<file path="config.mk">
export PLATFORM = ihp-sg13g2
export DESIGN_NAME = varredura_matriz
export DESIGN_NICKNAME = d
export VERILOG_FILES = /design/src/rtl/matriz_pkg.sv /design/src/rtl/varredura_matriz_divisor.sv /design/src/rtl/varredura_matriz.sv
export SDC_FILE = /design/constraint.sdc
export NUM_CORES = 1
export LEC_CHECK = 0
export ABC_CLOCK_PERIOD_IN_PS = 3100
export BUFFER_PORTS_ARGS = -buffer_cell sg13g2_buf_2
export CORE_ASPECT_RATIO = 0.9
export CORE_MARGIN = 20
export CORE_UTILIZATION = 60
export CTS_CLUSTER_DIAMETER = 120
export DETAILED_ROUTE_END_ITERATION = 16
export GPL_TIMING_DRIVEN = 0
export PLACE_DENSITY = 0.86
export SLEW_MARGIN = 20
export SYNTH_ARGS = -nofsm -noshare
export SYNTH_HDL_FRONTEND = slang
export SYNTH_SLANG_ARGS = --single-unit
</file>
<file path="constraint.sdc">
create_clock -name clk -period 3.1 [get_ports clk]
set_clock_uncertainty 0.2 [all_clocks]
set_input_delay 0.62 -clock clk [delete_from_list [all_inputs] [get_ports clk]]
set_output_delay 0.62 -clock clk [all_outputs]
set_load 0.03 [all_outputs]
</file>
<file path="src/rtl/matriz_pkg.sv">
// Shared constants and types for the 5x7 LED-matrix scan driver.
// Optional PWM brightness is enabled by defining BRILHO_EN.
package matriz_pkg;
  localparam int N_COLUNAS = 7;
  localparam int N_LINHAS  = 5;
  localparam int QUADRO_W  = N_COLUNAS * N_LINHAS;
  localparam int COL_W     = $clog2(N_COLUNAS);

  localparam logic [N_COLUNAS-1:0] COLUNAS_OFF = '1;

  typedef enum logic {
    APAGADO = 1'b0,
    ACESO   = 1'b1
  } estado_t;

  function automatic logic [N_COLUNAS-1:0] sel_coluna(
    input logic [COL_W-1:0] c
  );
    logic [N_COLUNAS-1:0] um;
    um = {{(N_COLUNAS-1){1'b0}}, 1'b1};
    return COLUNAS_OFF ^ (um << c);
  endfunction
endpackage

</file>
<file path="src/rtl/varredura_matriz_divisor.sv">
// Slot timer: div_cnt and col_idx, plus strobes that fire in the
// cycle before the edge they name (slot start, blank end, frame end).
module divisor_varredura
  import matriz_pkg::*;
#(
  parameter int DIV_COLUNA = 1000,
  parameter int BLANK      = 16
) (
  input  logic             clk,
  input  logic             rst_n,
  output logic [COL_W-1:0] o_col_idx,
  output logic             o_inicio_slot,
  output logic             o_fim_blank,
  output logic             o_fim_quadro_int
);
  localparam int CW = $clog2(DIV_COLUNA);
  localparam logic [CW-1:0]    ULTIMO  = CW'(DIV_COLUNA - 1);
  localparam logic [CW-1:0]    FIM_BL  = CW'(BLANK - 1);
  localparam logic [COL_W-1:0] COL_ULT = COL_W'(N_COLUNAS - 1);

  logic [CW-1:0]    r_div_cnt;
  logic [COL_W-1:0] r_col_idx;
  logic             w_wrap;

  assign w_wrap = r_div_cnt == ULTIMO;

  always_ff @(posedge clk or negedge rst_n) begin
    if (!rst_n) begin
      r_div_cnt <= '0;
      r_col_idx <= '0;
    end else if (w_wrap) begin
      r_div_cnt <= '0;
      r_col_idx <= (r_col_idx == COL_ULT) ? '0
                 : r_col_idx + COL_W'(1);
    end else begin
      r_div_cnt <= r_div_cnt + CW'(1);
    end
  end

  assign o_col_idx        = r_col_idx;
  assign o_inicio_slot    = w_wrap;
  assign o_fim_blank      = r_div_cnt == FIM_BL;
  assign o_fim_quadro_int = w_wrap && (r_col_idx == COL_ULT);
endmodule

</file>
<file path="src/rtl/varredura_matriz.sv">
// Double-buffered column scan driver for the 5x7 LED matrix.
// Define BRILHO_EN to add the 4-bit PWM brightness input brilho.
module varredura_matriz
  import matriz_pkg::*;
#(
  parameter int DIV_COLUNA = 1000,
  parameter int BLANK      = 16
) (
  input  logic                 clk,
  input  logic                 rst_n,
  input  logic [QUADRO_W-1:0]  quadro_in,
  input  logic                 quadro_valid,
`ifdef BRILHO_EN
  input  logic [3:0]           brilho,
`endif
  output logic                 quadro_ready,
  output logic [N_LINHAS-1:0]  linhas,
  output logic [N_COLUNAS-1:0] acender_coluna,
  output logic                 fim_quadro
);
  logic [QUADRO_W-1:0]  r_ativo;
  logic [QUADRO_W-1:0]  r_sombra;
  logic                 r_pendente;
  estado_t              r_estado;
  estado_t              w_prox;
  logic [COL_W-1:0]     w_col_idx;
  logic                 w_inicio_slot;
  logic                 w_fim_blank;
  logic                 w_fim_quadro_int;
  logic                 w_captura;
  logic                 w_aceso;
  logic [N_LINHAS-1:0]  r_linhas;
  logic [N_COLUNAS-1:0] r_colunas;
  logic                 r_fim;

  divisor_varredura #(
    .DIV_COLUNA (DIV_COLUNA),
    .BLANK      (BLANK)
  ) u_div (
    .clk              (clk),
    .rst_n            (rst_n),
    .o_col_idx        (w_col_idx),
    .o_inicio_slot    (w_inicio_slot),
    .o_fim_blank      (w_fim_blank),
    .o_fim_quadro_int (w_fim_quadro_int)
  );

  assign quadro_ready = !r_pendente;
  assign w_captura    = quadro_valid && !r_pendente;

  // Capture and swap are exclusive: capture needs pending low,
  // swap needs it high, so a boundary capture waits a frame.
  always_ff @(posedge clk or negedge rst_n) begin
    if (!rst_n) begin
      r_ativo    <= '0;
      r_sombra   <= '0;
      r_pendente <= 1'b0;
    end else if (w_captura) begin
      r_sombra   <= quadro_in;
      r_pendente <= 1'b1;
    end else if (w_fim_quadro_int && r_pendente) begin
      r_ativo    <= r_sombra;
      r_pendente <= 1'b0;
    end
  end

  always_ff @(posedge clk or negedge rst_n) begin
    if (!rst_n) begin
      r_estado <= APAGADO;
    end else begin
      r_estado <= w_prox;
    end
  end

  always_comb begin
    w_prox = r_estado;
    unique case (1'b1)
      w_inicio_slot: w_prox = APAGADO;
      w_fim_blank:   w_prox = ACESO;
      default:       ;
    endcase
  end

`ifdef BRILHO_EN
  logic [3:0] r_pwm_cnt;

  always_ff @(posedge clk or negedge rst_n) begin
    if (!rst_n) begin
      r_pwm_cnt <= '0;
    end else begin
      r_pwm_cnt <= r_pwm_cnt + 4'd1;
    end
  end

  assign w_aceso = (w_prox == ACESO)
                && ((brilho == 4'hF) || (r_pwm_cnt < brilho));
`else
  assign w_aceso = w_prox == ACESO;
`endif

  // Output regs load from the next state, so the lit window is
  // exactly div_cnt = BLANK .. DIV_COLUNA-1.
  always_ff @(posedge clk or negedge rst_n) begin
    if (!rst_n) begin
      r_colunas <= COLUNAS_OFF;
      r_linhas  <= '0;
      r_fim     <= 1'b0;
    end else begin
      r_fim <= w_fim_quadro_int;
      if (w_aceso) begin
        r_colunas <= sel_coluna(w_col_idx);
        r_linhas  <= r_ativo[int'(w_col_idx)*N_LINHAS +: N_LINHAS];
      end else begin
        r_colunas <= COLUNAS_OFF;
        r_linhas  <= '0;
      end
    end
  end

  assign acender_coluna = r_colunas;
  assign linhas         = r_linhas;
  assign fim_quadro     = r_fim;
endmodule

</file>
==> results.toml, run 1 <==
[status]
status = "finished with violations"
violations = "fanout limit"

[placed_design]
port_buffers = 51
hpwl_mm = 8.87
gp_congestion = 0.492

[global_routing]
grt_overflow = 0
grt_pass1_wl_mm = 18.2
grt.total_usage_pct = 7.13
grt_max_degree = 17
grt_pass1_vias = 2706
antenna_found_initial = 0

[timing]
drv_slew = 0
fin_hold_ws_ns = 0.0942
setup_viol = 0
finalCriticalPeriod_ns = 2.20
fmax_mhz = 454
final-hold-violation-count = 0
tightest_slew_ns = 0.412
rsz0062_at_grt = "false"
period_share_pct = 71.1
drv_fanout = 1
max-slew-margin-rel_pct = 83.6
fin_setup_tns_ns = 0

[drt]
first_pass_iters = 6
routed_via_density = 6.22
finalWirelength_mm = 11.6
drc_errors = 0
vias = 2513
avgRoutedWirePerCell_um = 28.8
drt-initial-drc-count = 120
ant_nets = 0

[logic_synthesis]
yosysSeqAreaShare_pct = 63.7
synth_area_um2 = 7540
synth.distinct_cells = 31
synth.net_count = 328
synth_flop_cell = "dfrbpq_1"
syn_inst = 290
yosysWarnings = 1
synth_area_per_cell_um2 = 26.0
synth_seq_cells = 98

[cts]
root_buffer = "buf_4"
postCtsSetupRepairBufs = 0
htreeDepth = 4
cts_resized = 0
cts_buffers = 17
clock-sinks = 98
cts.clk_slew.worst_paths_ns = 0.04
cts_tree = "built"
insertion_delay_ns = 0.34
cts_hold_buf = 0
clk_path_buf_depth = 2

[die]
initial_core_util_pct = 62.8
die-height_um = 146
die_area_um2 = 23200
core_area_um2 = 12000
io_pins = 52
tapCellCount = 0
core.rowCount = 27
die_w_um = 158

[power_and_ir_drop]
powerDensity_nw_per_um2 = 294
combinationalPowerShare_pct = 2.6
finalPower_w = 0.00256
p_clk_share_pct = 27.9
p_sw_share_pct = 14.0
p_int_w = 0.00220
p_sw_w = 0.000358
leakage_nw = 272
ir_worst_vdd_uv = 4310
power_frac_seq_pct = 69.5

[hold_path]
hold_depth = 1
hp-start = "u_div.r_div_cnt[2]"
min_path_type = "reg -> reg"
whs_endpoint = "u_div.r_div_cnt[2]"

[critical_path]
crit_chain = "buf_4 -> buf_1 -> nand3_1 -> or3_1 -> buf_8 -> buf_1 -> buf_16 -> buf_1 -> mux2_1"
crit_top_cell = "buf_1"
path_class = "reg -> reg"
required_ns = 3.12
path_max_fanout = 8
start_kind = "register"
crit_family = "buffers and inverters"
r2r-end = "r_ativo[24]"
worst_path_largest_cell_delay_ns = 0.28
r2r_cells = 9
critPathSlowestCell = "buf_1"
critical_path_arrival_ns = 2.23
critPathCaptureType = "register"
r2r_slack_ns = 0.90
path_buf_inv = 6
timing.rr.start = "u_div.o_col_idx[1]"

[final_layout]
diodes = 0
layout_common_cells = "dfrbpq_1, mux2_1, buf_2"
drive_gt1_share_pct = 21.8
fillers = 479
nets = 430
final_common_cell = "dfrbpq_1"
area_growth_syn_to_layout_pct = 15.4

[run]
drv_cap = 0
metrics by stage:
step | instances | util (%) | setup WS, ns | instance area [µm²]
6_report | 404 | 72.5 | 0.896 | 8710
5_1_grt | 404 | 72.5 | 0.801 | 8710
4_1_cts | 404 | 72.5 | 0.877 | 8710
3_5_place_dp | 373 | 68.6 | 0.920 | 8240
3_3_place_gp | 341 | 66.7 | 0.891 | 8010
2_1_floorplan | 290 | - | 1.50 | 7540
synthesized netlist by cell type (all sizes together) (5+ instances only):
master / n / area (µm²)
nand2: 5 / 36.3
nand4: 5 / 54.4
and2: 5 / 45.4
dfrbpq: 98 / 4800
nor2b: 5 / 49.0
nor3: 8 / 72.6
inv: 13 / 72.6
mux4: 5 / 191
mux2: 76 / 1390
nor2: 12 / 87.1
a221oi: 5 / 72.6
nand3: 8 / 72.6
buf: 19 / 303
o21ai: 5 / 45.4
layer usage:
layer,global-route usage [%],routed length [µm],vias to the layer above
Metal1,-,-,1332
Metal2,17.8,6100,1115
Metal3,11.1,5160,64
Metal4,0.233,356,2
Metal5,0,18,-
sequential cells by signal, indices dropped and copies added, names as in the netlist:
signal           cells
linhas               5
fim_quadro           1
r_ativo             35
r_pendente           1
u_div.o_col_idx      3
r_sombra            35
acender_coluna       7
u_div.r_div_cnt     10
r_estado             1
power by group through the flow:
stage	sequential [W]	clock [W]	combinational, W
6_report	0.00178	0.000714	0.0000666
2_1_floorplan	0.00179	0	0.0000283
3_5_place_dp	0.00180	0	0.0000668
5_1_grt	0.00178	0.000769	0.0000736
3_3_place_gp	0.00180	0	0.0000585
4_1_cts	0.00178	0.000723	0.0000673
worst max path at each step:
stage,end,start,depth (start not counted)
final,r_ativo[24],u_div.o_col_idx[1],9
after global placement,r_sombra[31],rst_n,1
after floorplan,r_sombra[0],quadro_valid,4
after detailed placement,r_ativo[17],u_div.o_col_idx[1],9
after CTS,r_ativo[24],u_div.o_col_idx[1],9
after global routing,r_ativo[24],u_div.o_col_idx[1],9
cell families (layout without fill, tap and decap cells):
kind of cell	Yosys count	after routing	share of synthesized area (%)
DFF	98	98	63.7
muxes	81	81	21.0
and+or+nand+nor	58	58	7.07
buffers and inverters	32	146	4.98
AOI/OAI and AO/OA	15	15	2.19
xor gates and xnor gates	6	6	1.15
cell type report:
type | count | area [µm²] | share of cell area (%)
repair buffers | 83 | 695 | 7.98
clock inverters | 14 | 76.2 | 0.875
multi-input cells | 160 | 2370 | 27.2
clock buffers | 17 | 392 | 4.50
flip-flops and latches | 98 | 4800 | 55.1
plain buffers | 19 | 303 | 3.48
inverters | 13 | 72.6 | 0.834
Power figures use the tool's default switching activity.
==> run 2, diff against run 1 <==
--- a/config.mk
+++ b/config.mk
@@ -5,15 +5,15 @@
 export SDC_FILE = /design/constraint.sdc
 export NUM_CORES = 1
 export LEC_CHECK = 0
-export ABC_CLOCK_PERIOD_IN_PS = 3100
+export ABC_CLOCK_PERIOD_IN_PS = 2100
 export BUFFER_PORTS_ARGS = -buffer_cell sg13g2_buf_2
 export CORE_ASPECT_RATIO = 0.9
 export CORE_MARGIN = 20
-export CORE_UTILIZATION = 60
+export CORE_UTILIZATION = 57
 export CTS_CLUSTER_DIAMETER = 120
 export DETAILED_ROUTE_END_ITERATION = 16
 export GPL_TIMING_DRIVEN = 0
-export PLACE_DENSITY = 0.86
+export PLACE_DENSITY = 0.82
 export SLEW_MARGIN = 20
 export SYNTH_ARGS = -nofsm -noshare
 export SYNTH_HDL_FRONTEND = slang
==> constraint.sdc (replaced) <==
create_clock -name clk -period 2.1 [get_ports clk]
set_clock_uncertainty 0.2 [all_clocks]
set_input_delay 0.42 -clock clk [delete_from_list [all_inputs] [get_ports clk]]
set_output_delay 0.42 -clock clk [all_outputs]
set_load 0.03 [all_outputs]
==> run 2 against run 1 <==
Compared with the run above: the run still ends with fanout limit unresolved; power is 47% higher; clock power rose by 47%; final cell count unchanged; core utilization down 4.5 points; hold slack worse by 0.024 ns; sequential cell count unchanged; non-clock buffer count unchanged; first-iteration DRC count is 8.3% higher; sequential share of layout area fell by 0.057 points; critical endpoint is now r_ativo[20]; largest power group unchanged.
==> results.toml, run 2 (synthesis gave the netlist of run 1 again) <==
[status]
status = "finished with violations"
violations = "fanout limit"

[timing]
tightest_slew_ns = 0.271
fmax_mhz = 501
setup_viol = 0
period_share_pct = 95.0
drv_fanout = 1
max-slew-margin-rel_pct = 89.2
rsz0062_at_grt = "false"
final-hold-violation-count = 0
drv_slew = 0
finalCriticalPeriod_ns = 2.00

[power_and_ir_drop]
power_frac_seq_pct = 69.6
p_clk_share_pct = 27.8
p_sw_w = 0.000522
combinationalPowerShare_pct = 2.6
p_sw_share_pct = 13.8
powerDensity_nw_per_um2 = 433
leakage_nw = 320
ir_worst_vdd_uv = 7680
p_int_w = 0.00325

[die]
initial_core_util_pct = 58.9
die_w_um = 161
tapCellCount = 0
io_pins = 52
die-height_um = 149
core_area_um2 = 12800
core.rowCount = 28
die_area_um2 = 24000

[drt]
ant_nets = 0
drt-initial-drc-count = 130
drc_errors = 0
routed_via_density = 6.17
first_pass_iters = 4
finalWirelength_mm = 11.8
vias = 2494
avgRoutedWirePerCell_um = 29.1

[cts]
clk_path_buf_depth = 2
clock-sinks = 98
cts.clk_slew.worst_paths_ns = 0.04
root_buffer = "buf_4"
insertion_delay_ns = 0.34
cts_buffers = 17
htreeDepth = 4
cts_tree = "built"

[critical_path]
crit_chain = "and3_1 -> buf_4 -> buf_2 -> nand4_1 -> or3_1 -> buf_8 -> buf_2 -> buf_16 -> buf_2 -> mux2_1"
critical_path_arrival_ns = 2.01
crit_top_cell = "buf_2"
worst_path_largest_cell_delay_ns = 0.23
required_ns = 2.11
critPathSlowestCell = "dfrbpq_1"
path_class = "reg -> reg"
path_max_fanout = 8
start_kind = "register"
critPathCaptureType = "register"

[final_layout]
final_cell_area_um2 = 8710
area_growth_syn_to_layout_pct = 15.5
layout_common_cells = "dfrbpq_1, mux2_1, buf_2"
final_common_cell = "dfrbpq_1"
nets = 430
drive_gt1_share_pct = 23.0
top_regs = "r_ativo x35, r_sombra x35, u_div.r_div_cnt x10"
post-route-util_pct = 68.1
diodes = 0

[hold_path]
min_path_type = "in -> reg"

[placed_design]
hpwl_mm = 8.97
port_buffers = 51
gp_congestion = 0.510
dpl_cell_area_um2 = 8240

[global_routing]
grt_overflow = 0
grt.total_usage_pct = 7.06
grt_pass1_vias = 2794
grt_pass1_wl_mm = 18.8
antenna_found_initial = 0
grt_max_degree = 17

[run]
drv_cap = 0
[run 2: changes by cell type in the layout (fill, tap and decap cells not counted)]
cell	delta
buf_1	-5
buf_2	+5
[run 2: through the flow]
stage | setup TNS [ns] | power (W) | std cells | setup slack [ns] | hold slack, ns
floorplan | 0 | 0.00268 | 290 | 0.696 | 0.0678
global placement | 0 | 0.00274 | 341 | 0.0803 | 0.0805
detailed placement | -1.96 | 0.00275 | 373 | -0.104 | 0.0869
CTS | 0 | 0.00379 | 404 | 0.0189 | 0.0513
global route | 0 | 0.00387 | 404 | 0.0232 | 0.0404
finish | 0 | 0.00377 | 404 | 0.105 | 0.0706
[run 2: routing by layer]
metal | routed length [µm] | GRT usage [%] | share of wire, % | up-vias
Metal5 | 0 | 0 | 0 | -
Metal1 | - | - | - | 1322
Metal4 | 253 | 0.0776 | 2.2 | 0
Metal3 | 5240 | 11.2 | 45 | 56
Metal2 | 6260 | 17.9 | 53 | 1116
[run 2: worst paths after layout]
kind | startpoint | endpoint | slack [ns] | depth (start not counted)
max in group asynchronous | rst_n | linhas[2] | 0.77 | 5
worst min-delay path | quadro_in[8] | r_sombra[8] | 0.07 | 2
worst min register to register | u_div.r_div_cnt[2] | u_div.r_div_cnt[2] | 0.10 | 1
min in group asynchronous | rst_n | r_sombra[10] | 0.38 | 3
worst max-delay path | u_div.r_div_cnt[0] | r_ativo[20] | 0.10 | 10
worst max register to register | u_div.r_div_cnt[0] | r_ativo[20] | 0.10 | 10
[run 2: repair_timing]
action | in CTS | in global routing
setup buffers | 0 | 0
pin swaps | 0 | 1
resized for setup | 2 | 3
endpoints found under the setup margin | 24 | 23
hold buffers | 0 | 0
[run 2: power groups by stage]
stage	Sequential (W)	Combinational, W	Clock, W
after floorplan	0.00264	0.0000418	0
after global placement	0.00266	0.0000869	0
after detailed placement	0.00265	0.0000987	0
after CTS	0.00263	0.0000991	0.00107
after global routing	0.00263	0.000109	0.00113
final	0.00263	0.0000979	0.00105
[run 2: area by class of cell]
cell class,count,area [µm²]
Multi-Input combinational cell,160,2370
Clock buffer,17,392
Clock inverter,14,76.2
Fill cell,543,4090
Timing Repair Buffer,83,704
Buffer,19,303
Inverter,13,72.6
Sequential cell,98,4800
[run 2: worst max-delay path, delay by kind of cell (launching register included)]
family                 cells  cell delay, ns
buffers and inverters      6            0.74
DFF                        1            0.23
muxes                      1            0.16
and+or+nand+nor            3            0.52
==> run 3, diff against run 2 <==
--- a/config.mk
+++ b/config.mk
@@ -6,7 +6,7 @@
 export NUM_CORES = 1
 export LEC_CHECK = 0
 export ABC_CLOCK_PERIOD_IN_PS = 2100
-export BUFFER_PORTS_ARGS = -buffer_cell sg13g2_buf_2
+export BUFFER_PORTS_ARGS = -buffer_cell sg13g2_buf_1
 export CORE_ASPECT_RATIO = 0.9
 export CORE_MARGIN = 20
 export CORE_UTILIZATION = 57
==> run 3 against run 2 <==
Compared with the run above: the run still ends with fanout limit unresolved; via count is 2.6% higher; largest cell class unchanged; critical endpoint is now r_ativo[23]; first-iteration DRC count up 4.6%; final cell count is the same.
==> results.toml, run 3 (synthesis gave the netlist of run 1 again) <==
[status]
status = "finished with violations"
violations = "fanout limit"

[critical_path]
cp-startpoint = "u_div.r_div_cnt[0]"
critical_path_arrival_ns = 2.04
cp.depth = 10
r2r-end = "r_ativo[23]"
path_buf_inv = 6
required_ns = 2.12
worst_path_largest_cell_delay_ns = 0.23
critPathCaptureType = "register"
crit_chain = "and3_1 -> buf_4 -> buf_1 -> nand4_1 -> or3_1 -> buf_8 -> buf_2 -> buf_16 -> buf_2 -> mux2_1"
crit_top_cell = "buf_2"
critical_path.endpoint = "r_ativo[23]"
start_kind = "register"
crit_family = "buffers and inverters"
critPathSlowestCell = "dfrbpq_1"
path_class = "reg -> reg"
timing.rr.start = "u_div.r_div_cnt[0]"
path_max_fanout = 8
r2r_cells = 10
r2r_slack_ns = 0.08

[timing]
period_share_pct = 96.3
drv_slew = 0
max-slew-margin-rel_pct = 88.9
rsz0062_at_grt = "false"
tightest_slew_ns = 0.278
setup_viol = 0
fin_hold_ws_ns = 0.0648
finalCriticalPeriod_ns = 2.02
final-hold-violation-count = 0
drv_fanout = 1
fmax_mhz = 494

[cts]
cts.clk_slew.worst_paths_ns = 0.04
clk_path_buf_depth = 2
cts_hold_buf = 0
cts_buffers = 17
clock-sinks = 98
root_buffer = "buf_4"
insertion_delay_ns = 0.34
cts_tree = "built"
htreeDepth = 4

[die]
core.rowCount = 28
die_area_um2 = 24000
initial_core_util_pct = 58.9
io_pins = 52
tapCellCount = 0
die_w_um = 161
die-height_um = 149
core_area_um2 = 12800

[final_layout]
diodes = 0
top_regs = "r_ativo x35, r_sombra x35, u_div.r_div_cnt x10"
nets = 430
area_growth_syn_to_layout_pct = 14.3
final_cell_area_um2 = 8620
drive_gt1_share_pct = 10.1
post-route-util_pct = 67.3
final_common_cell = "dfrbpq_1"
layout_common_cells = "dfrbpq_1, buf_1, mux2_1"

[power_and_ir_drop]
powerDensity_nw_per_um2 = 437
leakage_nw = 325
ir_worst_vdd_uv = 4420

[placed_design]
hpwl_mm = 9.05
dpl_cell_area_um2 = 8140
port_buffers = 51
gp_congestion = 0.510

[drt]
avgRoutedWirePerCell_um = 29.2
wl_metal3_mm = 5.24
routed_via_density = 6.34
wl_metal2_mm = 6.32
drt-initial-drc-count = 136
finalWirelength_mm = 11.8
ant_nets = 0
vias = 2560
wl_metal4_um = 258
drc_errors = 0
first_pass_iters = 4

[global_routing]
grt_pass1_vias = 2786
grt_overflow = 0
grt.total_usage_pct = 7.13
grt_pass1_wl_mm = 18.8
antenna_found_initial = 0
grt_max_degree = 17

[hold_path]
min_path_type = "in -> reg"
hold_depth = 2

[run]
drv_cap = 0
## run 3: worst min-delay path by stage
stage,startpoint,end,slack (ns)
after global routing,quadro_in[9],r_sombra[9],0.03
final,quadro_in[9],r_sombra[9],0.06
after detailed placement,u_div.r_div_cnt[2],u_div.r_div_cnt[2],0.09
after CTS,quadro_in[14],r_sombra[14],0.05
after floorplan,u_div.r_div_cnt[1],u_div.r_div_cnt[1],0.07
after global placement,u_div.r_div_cnt[1],u_div.r_div_cnt[1],0.08
## run 3: metrics by stage
| step | setup WS, ns | TNS, ns | power [W] | instances |
|---|---|---|---|---|
| finish | 0.0768 | 0 | 0.00377 | 404 |
| global route | 0.00119 | 0 | 0.00388 | 404 |
| CTS | 0.00748 | 0 | 0.00379 | 404 |
| detailed placement | -0.113 | -1.87 | 0.00275 | 373 |
| global placement | -0.952 | -91.27 | 0.00275 | 341 |
| floorplan | 0.696 | 0 | 0.00268 | 290 |
## run 3: timing repair
| action | CTS | global route |
|---|---|---|
| setup buffers | 0 | 0 |
| gates cloned | 0 | 0 |
| setup endpoints to repair | 24 | 15 |
| gates resized for setup | 2 | 2 |
## run 3: power by group
group / total [W] / internal (W) / switching, W
logic: 0.0000902 / 0.0000519 / 0.0000383
clock network: 0.00105 / 0.000595 / 0.000457
registers: 0.00263 / 0.00260 / 0.0000306
total: 0.00377 / 0.00324 / 0.000526
## run 3: layer usage
layer / share of wire [%] / global-route usage [%]
Metal2: 53 / 18.8
Metal5: 0 / 0
Metal3: 44 / 10.7
Metal4: 2.2 / 0.0582
## run 3: area by class of cell
cell class	instances	area (µm²)
Sequential cell	98	4800
Clock buffer	17	392
Timing Repair Buffer	83	610
Buffer	19	303
Clock inverter	14	76.2
Multi-Input combinational cell	160	2370
Inverter	13	72.6
Fill cell	543	4180
